File: src/rtl/pifo_pop_scheduler.sv
// rtl/pifo_pop_scheduler.sv - credit-based round-robin triggered-pop scheduler for vPIFO subtree RPUs
//
// Root pops add their length as credit to the subtree RPU named by the
// element's tree id. Subtree pop results subtract their length again. At most
// one triggered pop is requested per cycle, and each RPU has at most one
// triggered pop outstanding. RPUs are served round-robin among those with
// positive credit.
//
// Ports:
//   i_clk, i_arst_n        clock, asynchronous active-low reset
//   i_root_pop_valid       root RPU produced an element this cycle
//   i_root_pop_tree_id     tree id of that element (target RPU = id % LEVEL)
//   i_root_pop_len         length of that element (credit to add)
//   i_sub_pop_valid        per-RPU subtree pop result valid (bit 0 ignored)
//   i_sub_pop_len          per-RPU result length, RPU i at [i*PLW +: PLW]
//   i_pop_ready            PIFO can accept a triggered pop
//   o_pop_valid            triggered pop request
//   o_pop_rpu_id           target RPU / tree id of the request
//   o_idle                 nothing outstanding and no positive credit
//   o_err                  sticky protocol error
module pifo_pop_scheduler #(
    parameter int LEVEL    = 4,
    parameter int TREE_NUM = 4,
    parameter int PLW      = 4,
    parameter int CDW      = 16,
    localparam int TREE_NUM_BITS = $clog2(TREE_NUM),
    localparam int LEVEL_BITS    = $clog2(LEVEL)
) (
    input  logic                     i_clk,
    input  logic                     i_arst_n,
    input  logic                     i_root_pop_valid,
    input  logic [TREE_NUM_BITS-1:0] i_root_pop_tree_id,
    input  logic [PLW-1:0]           i_root_pop_len,
    input  logic [LEVEL-1:0]         i_sub_pop_valid,
    input  logic [LEVEL*PLW-1:0]     i_sub_pop_len,
    input  logic                     i_pop_ready,
    output logic                     o_pop_valid,
    output logic [LEVEL_BITS-1:0]    o_pop_rpu_id,
    output logic                     o_idle,
    output logic                     o_err
);

    // Credit arithmetic runs two bits wider than the stored credit so that
    // credit + add - sub can never wrap before the saturation clamp.
    localparam logic signed [CDW+1:0] CRED_MAX  = {3'b000, {(CDW-1){1'b1}}};
    localparam logic signed [CDW+1:0] CRED_MIN  = {3'b111, {(CDW-1){1'b0}}};
    localparam logic signed [CDW-1:0] CRED_ZERO = '0;
    // RPU 0 is the root: it never receives credit and its results are ignored.
    localparam logic [LEVEL-1:0]      SUB_MASK  = {{(LEVEL-1){1'b1}}, 1'b0};

    logic signed [CDW-1:0]  credit_q [LEVEL];
    logic signed [CDW-1:0]  credit_d [LEVEL];
    logic [LEVEL-1:0]       outst_q, outst_d;
    logic [LEVEL_BITS-1:0]  rr_ptr_q, rr_ptr_d;
    logic                   err_q, err_d;

    int                     root_tgt;
    logic [LEVEL-1:0]       elig;
    logic                   found_hi, found_lo;
    logic [LEVEL_BITS-1:0]  idx_hi, idx_lo;
    logic                   grant_found;
    logic [LEVEL_BITS-1:0]  grant_idx;
    logic                   pop_accept;
    logic                   spurious;
    logic                   idle;

    logic signed [CDW+1:0]  add_ext, sub_ext, sum;

    logic                   unused_rpu0;
    assign unused_rpu0 = ^{i_sub_pop_valid[0], i_sub_pop_len[PLW-1:0]};

    assign root_tgt = int'(i_root_pop_tree_id) % LEVEL;

    // Eligibility looks only at registered state, so new credit or a
    // completion becomes visible to the arbiter one cycle later.
    always_comb begin
        elig = '0;
        for (int i = 1; i < LEVEL; i++) begin
            elig[i] = (credit_q[i] > CRED_ZERO) && !outst_q[i];
        end
    end

    // Round-robin: the first eligible RPU at or above rr_ptr wins; if none,
    // the first eligible RPU below rr_ptr (wrap-around, skipping RPU 0).
    always_comb begin
        found_hi = 1'b0;
        found_lo = 1'b0;
        idx_hi   = '0;
        idx_lo   = '0;
        for (int i = 1; i < LEVEL; i++) begin
            if (elig[i]) begin
                if (i >= int'(rr_ptr_q)) begin
                    if (!found_hi) begin
                        found_hi = 1'b1;
                        idx_hi   = LEVEL_BITS'(i);
                    end
                end else begin
                    if (!found_lo) begin
                        found_lo = 1'b1;
                        idx_lo   = LEVEL_BITS'(i);
                    end
                end
            end
        end
        grant_found = found_hi || found_lo;
        grant_idx   = found_hi ? idx_hi : (found_lo ? idx_lo : '0);
    end

    assign pop_accept = grant_found && i_pop_ready;

    // Saturating credit update; a root add and a completion in the same
    // cycle on the same RPU are both applied.
    always_comb begin
        add_ext     = '0;
        sub_ext     = '0;
        sum         = '0;
        credit_d[0] = '0;
        for (int i = 1; i < LEVEL; i++) begin
            add_ext = (i_root_pop_valid && (root_tgt == i))
                    ? (CDW+2)'(i_root_pop_len) : '0;
            sub_ext = i_sub_pop_valid[i]
                    ? (CDW+2)'(i_sub_pop_len[i*PLW +: PLW]) : '0;
            sum     = (CDW+2)'(credit_q[i]) + add_ext - sub_ext;
            if (sum > CRED_MAX) begin
                credit_d[i] = CRED_MAX[CDW-1:0];
            end else if (sum < CRED_MIN) begin
                credit_d[i] = CRED_MIN[CDW-1:0];
            end else begin
                credit_d[i] = sum[CDW-1:0];
            end
        end
    end

    // Completions clear outstanding; a granted pop sets it. The grant cannot
    // target an RPU with a legitimate completion since it requires !outst.
    always_comb begin
        outst_d    = outst_q & ~i_sub_pop_valid;
        outst_d[0] = 1'b0;
        if (pop_accept) begin
            outst_d[grant_idx] = 1'b1;
        end
    end

    always_comb begin
        rr_ptr_d = rr_ptr_q;
        if (pop_accept) begin
            rr_ptr_d = (grant_idx == LEVEL_BITS'(LEVEL - 1))
                     ? LEVEL_BITS'(1) : grant_idx + 1'b1;
        end
    end

    // Errors: a root element mapped to the root itself, or a result for an
    // RPU that had no triggered pop in flight.
    assign spurious = |(i_sub_pop_valid & ~outst_q & SUB_MASK);
    assign err_d    = err_q | spurious | (i_root_pop_valid && (root_tgt == 0));

    always_comb begin
        idle = (outst_q == '0);
        for (int i = 1; i < LEVEL; i++) begin
            if (credit_q[i] > CRED_ZERO) begin
                idle = 1'b0;
            end
        end
    end

    always_ff @(posedge i_clk or negedge i_arst_n) begin
        if (!i_arst_n) begin
            for (int i = 0; i < LEVEL; i++) begin
                credit_q[i] <= '0;
            end
            outst_q  <= '0;
            rr_ptr_q <= LEVEL_BITS'(1);
            err_q    <= 1'b0;
        end else begin
            for (int i = 0; i < LEVEL; i++) begin
                credit_q[i] <= credit_d[i];
            end
            outst_q  <= outst_d;
            rr_ptr_q <= rr_ptr_d;
            err_q    <= err_d;
        end
    end

    assign o_pop_valid  = grant_found;
    assign o_pop_rpu_id = grant_idx;
    assign o_idle       = idle;
    assign o_err        = err_q;

endmodule

File: config.mk
export PLATFORM = ihp-sg13g2
export DESIGN_NAME = pifo_pop_scheduler
export DESIGN_NICKNAME = d
export VERILOG_FILES = /design/src/rtl/pifo_pop_scheduler.sv
export SDC_FILE = /design/constraint.sdc
export NUM_CORES = 1
export LEC_CHECK = 0
export ABC_AREA = 1
export BUFFER_PORTS_ARGS = -buffer_cell sg13g2_buf_2
export CAP_MARGIN = 20
export CORE_MARGIN = 20
export CORE_UTILIZATION = 62
export DETAILED_ROUTE_END_ITERATION = 8
export PLACE_DENSITY = 0.81
export SLEW_MARGIN = 20
export SYNTH_ARGS = -nofsm -noshare
export SYNTH_HDL_FRONTEND = slang
export SYNTH_SLANG_ARGS = --single-unit
File: constraint.sdc
create_clock -name i_clk -period 2.5 [get_ports i_clk]
set_input_delay 0.375 -clock i_clk [delete_from_list [all_inputs] [get_ports i_clk]]
set_output_delay 0.375 -clock i_clk [all_outputs]
set_load 0.02 [all_outputs]
# == Yosys cells after proc, flatten, opt, wreduce, memory -nomap -nowiden ==
# Index checks and enable logic that the tools add are counted.
# op_classes
n_addsub,7
order_cmp,13
n_eq_ne,4
n_mux,42
n_bitwise,7
n_reduce_logical,16
# op_table
operator,count
16-bit two-way mux,6
"18-bit by 16-bit greater-than comparator with 1-bit output, second input constant",3
"18-bit by 16-bit less-than comparator with 1-bit output, second input constant",3
17-bit by 5-bit subtractor with 18-bit output,3
16-bit by 5-bit adder with 17-bit output,3
"16-bit by 1-bit greater-than comparator with 1-bit output, second input constant",3
32-bit zero test,1
4-bit two-way mux,7
2-bit two-way mux,11
1-bit two-way mux,17
1-bit logical AND,9
4-bit AND,2
4-bit inverter,2
"2-bit equality test, second input constant",3
4-bit zero test,1
4-bit bitwise OR,1
1-bit zero test,3
"2-bit by 3-bit less-than comparator with 1-bit output, second input constant",1
3-bit OR reduction,1
"2-bit by 1-bit adder with 2-bit output, second input constant",1
1-bit demux with 2-bit select,1
"2-bit by 1-bit equality test with 1-bit output, second input constant",1
"1-bit by 2-bit greater-or-equal comparator with 1-bit output, first input constant",1
"2-bit by 1-bit greater-or-equal comparator with 1-bit output, second input constant",1
3 further kinds,4
# totals
reg_bits,55
input_bits,30
out_inout_bits,5
word_cells,95

# == Longest topological paths before layout ==
# Gate-level depths: netlist of the first run.
# depth
depth_word,15
mapped_depth,24
mapped_depth_nobuf,22

# == Least setup slack after synthesis of the first run ==
# No wires, ideal clock.
# synth_path
path_kind,input to register
start,in i_root_pop_tree_id[1]
end,reg credit_q[17] (netlist name)
setup_time_ns,0.116
t_arrival_ns,1.871
required_time_ns,2.384
setup_slack_ns,0.513
path_stages,20
n_path_buf,2
path_cell_list,buf_16 > nand3_1 > nor2_1 > nand2_1 > nand2_2 > nand2_2 > o21ai_1 > nand2_2 > nand2_2 > nand2_2 > nand3_1 > nand4_1 > o21ai_1 > nand2_1 > nand2_2 > nand2_2 > nand2b_2 > nand2_2 > buf_8 > nand2_2
# synth_rtl
item,line_no,rtl
start: declaration,32,"input logic [TREE_NUM_BITS-1:0] i_root_pop_tree_id,"
end signal: indexed assignment,176,credit_q[i] <= credit_d[i];
end: declaration,51,logic signed [CDW-1:0] credit_q [LEVEL];

==> run_results.csv, run 1 <==
group,metric,value,unit
final_layout,layout_commonest_cell,"nand2_1",
cts,htreeDepth,3,
routing,drtIter0Drc,181,
setup_path,cp-end-kind,"flop",
setup_path,startpoint,"i_root_pop_valid",
place,portBuffers,29,
setup_path,cp.arrival,2.34,ns
cts,hold_buffers,0,
timing,setup_violations,0,
final_layout,drive_gt1_share,13.8,%
timing,post-route-min-period,2.22,ns
cts,cts_buffers,9,
global_routing,grt-ovfl-total,0,
routing,drtPass1Iterations,4,
place,dp_hpwl,11.5,mm
routing,wirelength,14.1,mm
final_layout,multiInputGateArea,5190,um^2
yosys,syn-num-nets,724,
setup_path,critPathMaxStageDelay,0.20,ns
routing,final_antenna_net_count,0,
routing,metal2Wirelength,7.42,mm
yosys,yosysSeqAreaShare,31.1,%
routing,vias,4160,
floorplanning,dieWidth,157,um
routing,routedWlPerCell,19.2,um
timing,drv_fanout,0,
routing,route.metal3.wl,6.42,mm
floorplanning,dieArea,24700,um^2
cts,path_clk_slew,0.05,ns
timing,final-hold-violation-count,0,
cts,clock_sinks,54,
min_path,hold_depth,2,
timing,worst_pin_slew,0.235,ns
timing,fmax,450,MHz
timing,layout_setup_ws,0.279,ns
setup_path,r2r_cells,17,
final_layout,layout_common_cells,"199 x nand2_1, 83 x inv_1, 54 x dfrbpq_1",
timing,rsz0062_at_grt,"false",
min_path,hold_start,"rr_ptr_q[0]",
yosys,synth_area_per_cell,12.3,um^2
yosys,synth_area_leader_cell,"dfrbpq_1",
cts,cts_setup_buffers,0,
cts,cts_resized,0,
routing,dr_wl_metal4,302,um
final_layout,seqCellArea,2650,um^2
timing,worst_clock_skew,0.00460,ns
setup_path,path_max_fanout,8,
timing,period_share,88.8,%
cts,clockBufferDepth,2,
setup_path,cp_cell_sequence,"buf_2, nand2_2, nor2_2, nand2_2, o21ai_1, xnor2_1, nand2_2, nand3_1, nand3_1, nand2_1, nand3_1, o21ai_1, nand2_1, nand2_2, a21oi_2, or2_1, buf_4, nand2_1",
global_routing,antenna_found_initial,0,
floorplanning,core_area,13200,um^2
yosys,yosysUniqueCellTypes,31,
yosys,synthesis.area,8510,um^2
yosys,synth_area_leaders,"dfrbpq_1 31%, nand2_1 17%, xnor2_1 9.0%, xor2_1 7.7%, nand2_2 6.3%",
yosys,yosys_register_bits,54,
floorplanning,taps,0,
yosys,synth.top_cell.area_share,31.1,%
floorplanning,initial_utilization,64.4,%
final_layout,syn2layout_area_growth,4.24,%
global_routing,grt_max_degree,9,
setup_path,worst_path_most_repeated_cell,"nand2_2",
final_layout,fin_nets,768,
setup_path,required,2.62,ns
yosys,synth_warnings,1,
setup_path,crit_path_top_delay_cell,"o21ai_1",
place,place_inst,727,
place,place_congestion,0.460,
global_routing,grt_pass1_wl,23.5,mm
final_layout,diodes,0,
place,post-place-ws,0.0448,ns
global_routing,grt_usage,8.04,%
setup_path,startpoint_type,"input pin",
floorplanning,die_h,157,um
cts,clk_latency,0.24,ns
job,drv_cap,0,
final_layout,fin_cells,738,
final_layout,utilization,67.1,%
floorplanning,rows,30,
timing,slew_headroom,90.6,%
timing,drv_slew,0,
floorplanning,pin_count,35,
setup_path,r2r_start,"credit_q[1]",
setup_path,critPathKind,"input pin to flop",
run_status,status,"completed",
timing,fin_tns_setup,0,ns
yosys,synthCells,694,
global_routing,grt_pass1_vias,4273,
cts,cts_tree,"done",
cts,root_buffer,"buf_4",
routing,drc,0,
final_layout,num-fill-cells,711,
routing,viasPerCell,5.64,
min_path,min_path_type,"flop to flop",
==> per-layer routing <==
| layer | GRT usage, % | vias up | share of wire [%] |
|---|---|---|---|
| Metal5 | 0 | - | 0 |
| Metal2 | 20.0 | 1834 | 52 |
| Metal3 | 12.9 | 64 | 45 |
| Metal1 | - | 2262 | - |
| Metal4 | 0 | 0 | 2.1 |
==> Yosys cell counts <==
cell type,count
nor4_1,2
a22oi_1,2
nand2_2,49
nand2b_2,1
nand2_1,199
or2_1,6
nor2b_1,9
inv_1,81
xor2_1,45
inv_2,1
nor3_1,9
buf_8,3
a21o_1,2
nor2b_2,1
inv_4,2
nand4_1,5
xnor2_1,53
and4_1,1
buf_1,1
nor3_2,1
buf_4,6
nor2_1,48
buf_16,1
o21ai_1,40
nor2_2,2
dfrbpq_1,54
a21oi_2,2
a21oi_1,15
nand3_1,31
nand3b_1,3
nand2b_1,19
==> cells by family after synthesis <==
family	synth area share (%)
DFF	31.1
xor gates and xnor gates	16.7
and+or+nand+nor	37.5
buffers and inverters	7.99
AOI/OAI and AO/OA	6.75
==> sequential cells by signal (all words and copies together) (netlist names) <==
name and flops:
o_err 1, rr_ptr_q 2, outst_q 3, credit_q 48
==> worst paths after layout <==
path                                end  slack [ns]
setup / recovery            credit_q[8]        0.28
hold reg to reg             rr_ptr_q[0]        0.32
hold / removal              rr_ptr_q[0]        0.32
max in group asynchronous  credit_q[34]        1.55
setup reg to reg            credit_q[8]        0.37
min in group asynchronous  credit_q[14]        0.38
==> critical path: cells and delay by family <==
| kind | cells | cell delay, ns |
|---|---|---|
| XOR/XNOR | 1 | 0.19 |
| AO/OA/AOI/OAI | 3 | 0.46 |
| AND/OR/NAND/NOR | 12 | 1.09 |
| buffers and inverters | 2 | 0.22 |
==> layout make-up <==
class,instances,area share (%)
sequential,54,29.8
multi-input combinational,545,58.5
timing repair buffer,44,4.84
clock inverter,2,0.123
inverter,84,5.29
clock buffer,9,1.47
==> through the flow <==
stage,instance area [um^2],hold WS (ns)
3_5_place_dp,8730,0.304
5_1_grt,8880,0.310
4_1_cts,8880,0.314
2_1_floorplan,8510,0.280
3_3_place_gp,8730,0.303
6_report,8880,0.319
Power of run 1 is not shown: default switching activity piles up to over one toggle a cycle in this logic, so the estimate is an artifact.
==> run 2: changes to the inputs <==
Clock period 2.5 ns to 2.32 ns, I/O delays scaled along.
==> run_results.csv, run 2 (synthesized netlist as in run 1, its figures left out) <==
group,metric,value,unit
routing,wirelength,14.0,mm
cts,clk_latency,0.23,ns
routing,drc,0,
final_layout,largest_reg_flops,48,
cts,cts_tree,"done",
cts,hold_buffers,0,
routing,drtIter0Drc,161,
final_layout,layout_commonest_cell,"nand2_1",
setup_path,critPathKind,"input pin to flop",
place,portBuffers,29,
timing,drv_slew,0,
routing,routedWlPerCell,18.7,um
cts,cts_buffers,9,
floorplanning,pin_count,35,
timing,fmax,472,MHz
timing,final-hold-violation-count,0,
routing,vias,4237,
floorplanning,taps,0,
floorplanning,core_area,13200,um^2
final_layout,diodes,0,
timing,setup_violations,0,
timing,post-route-min-period,2.12,ns
final_layout,syn2layout_area_growth,5.11,%
timing,layout_setup_ws,0.202,ns
global_routing,grt_usage,8.01,%
timing,worst_pin_slew,0.231,ns
final_layout,largestRegisters,"credit_q: 48 flops, outst_q: 3 flops, rr_ptr_q: 2 flops",
timing,slew_headroom,90.8,%
global_routing,antenna_found_initial,0,
timing,worst_clock_skew,0.00975,ns
timing,period_share,91.3,%
cts,clock_sinks,54,
global_routing,grt_pass1_vias,4260,
cts,root_buffer,"buf_4",
job,drv_cap,0,
final_layout,drive_gt1_share,14.7,%
routing,viasPerCell,5.66,
place,post-place-ws,-0.0584,ns
setup_path,cp-end-kind,"flop",
global_routing,grt-ovfl-total,0,
routing,drtPass1Iterations,4,
timing,drv_fanout,0,
cts,htreeDepth,3,
floorplanning,dieWidth,157,um
global_routing,grt_pass1_wl,23.6,mm
cts,clockBufferDepth,2,
place,dp_hpwl,11.7,mm
final_layout,fin_nets,779,
setup_path,cp.arrival,2.24,ns
routing,final_antenna_net_count,0,
floorplanning,initial_utilization,64.4,%
final_layout,num-fill-cells,701,
final_layout,top_register,"credit_q",
floorplanning,die_h,157,um
final_layout,layout_common_cells,"199 x nand2_1, 83 x inv_1, 54 x dfrbpq_1",
global_routing,grt_max_degree,9,
run_status,status,"completed",
min_path,min_path_type,"input pin to async pin",
place,place_congestion,0.461,
setup_path,path_max_fanout,7,
setup_path,required,2.44,ns
setup_path,startpoint_type,"input pin",
cts,path_clk_slew,0.05,ns
floorplanning,rows,30,
floorplanning,dieArea,24700,um^2
-- run 2: cell count changes in the layout (fill, tap and decap cells not counted), moves of 2 or more --
cell,previous run,this run
buf_1,10,17
buf_2,30,36
buf_8,3,0
nor3_1,9,7
nor3_2,1,3
-- run 2: worst paths after layout --
kind	from	cells past startpoint	to	slack, ns
worst max-delay path	i_root_pop_tree_id[1]	21	credit_q[5]	0.20
worst min-delay path	i_arst_n	1	credit_q[11]	0.32
worst max register to register	credit_q[1]	21	credit_q[6]	0.33
worst min register to register	rr_ptr_q[0]	2	rr_ptr_q[0]	0.32
max in group asynchronous	i_arst_n	4	outst_q[1]	1.29
min in group i_clk	rr_ptr_q[0]	2	rr_ptr_q[0]	0.32
-- run 2: through the flow --
step,utilization [%],cells,hold WS [ns],instance area [um^2],TNS (ns)
after floorplan,-,694,0.280,8510,0
after global placement,66.3,736,0.304,8770,0
after detailed placement,66.3,736,0.305,8770,-0.559
after CTS,67.3,747,0.309,8910,0
after global routing,67.7,749,0.305,8950,-0.00193
final,67.7,749,0.315,8950,0
-- run 2: metal layers --
| metal | wire length, um | track usage [%] |
|---|---|---|
| Metal2 | 7360 | 20.2 |
| Metal3 | 6280 | 12.7 |
| Metal4 | 356 | 0 |
| Metal5 | 0 | 0 |
-- run 2: layout make-up --
type | instances | area [um^2] | area share, %
Clock inverter | 2 | 10.9 | 0.122
Timing Repair Buffer | 55 | 479 | 5.35
Inverter | 84 | 470 | 5.25
Sequential cell | 54 | 2650 | 29.6
Multi-Input combinational cell | 545 | 5210 | 58.3
Clock buffer | 9 | 131 | 1.46
-- run 2: critical path, stage by stage --
cell and delay (ns):
buf_2 0.10, nand3_1 0.12, o21ai_1 0.21, nand2_1 0.16
nand2_2 0.07, o21ai_1 0.11, nand2_2 0.05, nand3_1 0.11
nand3_1 0.06, nand2_1 0.08, nand3_1 0.09, nand2_2 0.08
nand2_1 0.04, nand2_1 0.10, nand2_2 0.06, nand2_1 0.06
nand2_1 0.05, nand2_2 0.06, or2_1 0.12, buf_2 0.11
nand2_1 0.05
-- run 2: repair_timing --
action,CTS,global route
setup buffers,0,2
resized for setup,0,6
setup endpoints to repair,0,14
Power of run 2 is left out for the same reason.
==> run 3: changes to the inputs <==
Settings changed: CORE_UTILIZATION 62 to 44, PLACE_DENSITY 0.81 to 0.6.
==> run_results.csv, run 3 (synthesized netlist as in run 1, its figures left out) <==
group,metric,value,unit
run_status,status,"completed",
place,place_area,8930,um^2
global_routing,grt_usage,6.53,%
routing,drtPass1Iterations,4,
setup_path,cp.arrival,2.23,ns
min_path,hold-path-endpoint,"rr_ptr_q[0]",
setup_path,path_max_fanout,5,
cts,clock_sinks,54,
cts,cts_tree,"done",
routing,drc,0,
setup_path,critPathMaxStageDelay,0.18,ns
setup_path,critPathKind,"input pin to flop",
min_path,min_path_type,"flop to flop",
timing,final-hold-violation-count,0,
final_layout,layout_commonest_cell,"nand2_1",
global_routing,grt-ovfl-total,0,
setup_path,r2r_start,"credit_q[1]",
min_path,hold_start,"rr_ptr_q[0]",
final_layout,syn2layout_area_growth,10.0,%
setup_path,r2r-end,"credit_q[0]",
job,drv_cap,0,
setup_path,required,2.38,ns
setup_path,crit_family,"simple AND/OR/NAND/NOR gates",
timing,slew_headroom,90.7,%
setup_path,crit_buf_inv,2,
setup_path,r2r_cells,17,
floorplanning,taps,0,
cts,cts_buffers,9,
place,place_inst,748,
timing,fmax,462,MHz
floorplanning,core_area,18900,um^2
setup_path,cp_cell_sequence,"buf_2, nand2_2, nor2_2, nand2_2, xnor2_1, nor2_2, o21ai_1, nand2_2, nand3_1, nand3_1, nand2_2, nand3_1, o21ai_1, nand2_1, nand2_2, a21oi_2, or2_2, buf_4, nand2_1",
timing,setup_violations,0,
final_layout,fin_nets,808,
final_layout,fin_cells,778,
routing,drtIter0Drc,182,
timing,worst_clock_skew,0.00500,ns
final_layout,largestRegisters,"credit_q: 48 flops, outst_q: 3 flops, rr_ptr_q: 2 flops",
setup_path,cp-end-kind,"flop",
cts,path_clk_slew,0.03,ns
cts,root_buffer,"buf_8",
routing,routedWlPerCell,19.3,um
floorplanning,pin_count,35,
cts,hold_buffers,0,
min_path,hold_depth,2,
floorplanning,initial_utilization,45.1,%
floorplanning,dieArea,32100,um^2
routing,viasPerCell,5.42,
final_layout,design_area,9370,um^2
floorplanning,rows,36,
routing,final_antenna_net_count,0,
final_layout,largest_reg_flops,48,
place,place_congestion,0.459,
timing,drv_slew,0,
cts,clk_latency,0.18,ns
routing,wirelength,15.0,mm
final_layout,layout_common_cells,"192 x nand2_1, 83 x inv_1, 56 x nand2_2",
timing,period_share,93.4,%
final_layout,top_register,"credit_q",
global_routing,grt_max_degree,9,
global_routing,grt_pass1_vias,4377,
floorplanning,dieWidth,179,um
setup_path,reg2reg_slack,0.37,ns
setup_path,startpoint_type,"input pin",
timing,rsz0062_at_grt,"true",
place,portBuffers,29,
place,dp_hpwl,12.5,mm
floorplanning,die_h,179,um
setup_path,worst_path_most_repeated_cell,"nand2_2",
timing,post-route-min-period,2.17,ns
cts,htreeDepth,3,
routing,vias,4215,
timing,drv_fanout,0,
final_layout,diodes,0,
cts,clockBufferDepth,2,
setup_path,crit_path_top_delay_cell,"o21ai_1",
timing,worst_pin_slew,0.233,ns
final_layout,drive_gt1_share,15.6,%
global_routing,grt_pass1_wl,24.9,mm
global_routing,antenna_found_initial,0,
-- run 3: area by class of cell --
cell class / instances / area, um^2
multi-input cells: 545 / 5240
clock inverters: 2 / 10.9
fillers: 1200 / 9510
clock buffers: 9 / 212
repair buffers: 84 / 789
flip-flops and latches: 54 / 2650
inverters: 84 / 470
-- run 3: timing repair --
action	CTS	global route
endpoints found under the setup margin	0	43
hold endpoints to repair	0	0
gates resized for setup	0	16
setup buffers	0	19
-- run 3: worst min-delay path, delay by kind of cell, from the launching register on --
kind / cells / cell delay [ns]
compound gates: 1 / 0.06
buf+inv: 1 / 0.05
flops: 1 / 0.17
-- run 3: how the worst max path moves through the flow --
stage	from	slack, ns	cells after the start	end
4_1_cts	i_root_pop_valid	0.15	21	credit_q[12]
3_5_place_dp	i_root_pop_valid	-0.03	21	credit_q[10]
6_report	i_root_pop_tree_id[0]	0.15	19	credit_q[0]
2_1_floorplan	i_root_pop_tree_id[1]	0.36	20	credit_q[17]
5_1_grt	i_root_pop_tree_id[0]	-0.02	19	credit_q[4]
3_3_place_gp	i_root_pop_tree_id[1]	0.01	17	credit_q[5]
-- run 3: per-layer routing --
layer   track usage (%)  up-vias  wire [um]
Metal2             16.8     1819       8450
Metal1                -     2349          -
Metal4                0        0        179
Metal5                0        -          0
Metal3             10.1       47       6400
-- run 3: per-stage QoR --
step | TNS (ns) | setup WS, ns | hold slack (ns) | util, %
finish | 0 | 0.153 | 0.314 | 49.6
global route | -0.128 | -0.0240 | 0.341 | 49.6
CTS | 0 | 0.153 | 0.317 | 48.5
detailed placement | -0.383 | -0.0349 | 0.307 | 47.3
global placement | 0 | 0.0118 | 0.301 | 47.3
floorplan | 0 | 0.360 | 0.280 | -
Power of run 3 is left out for the same reason.
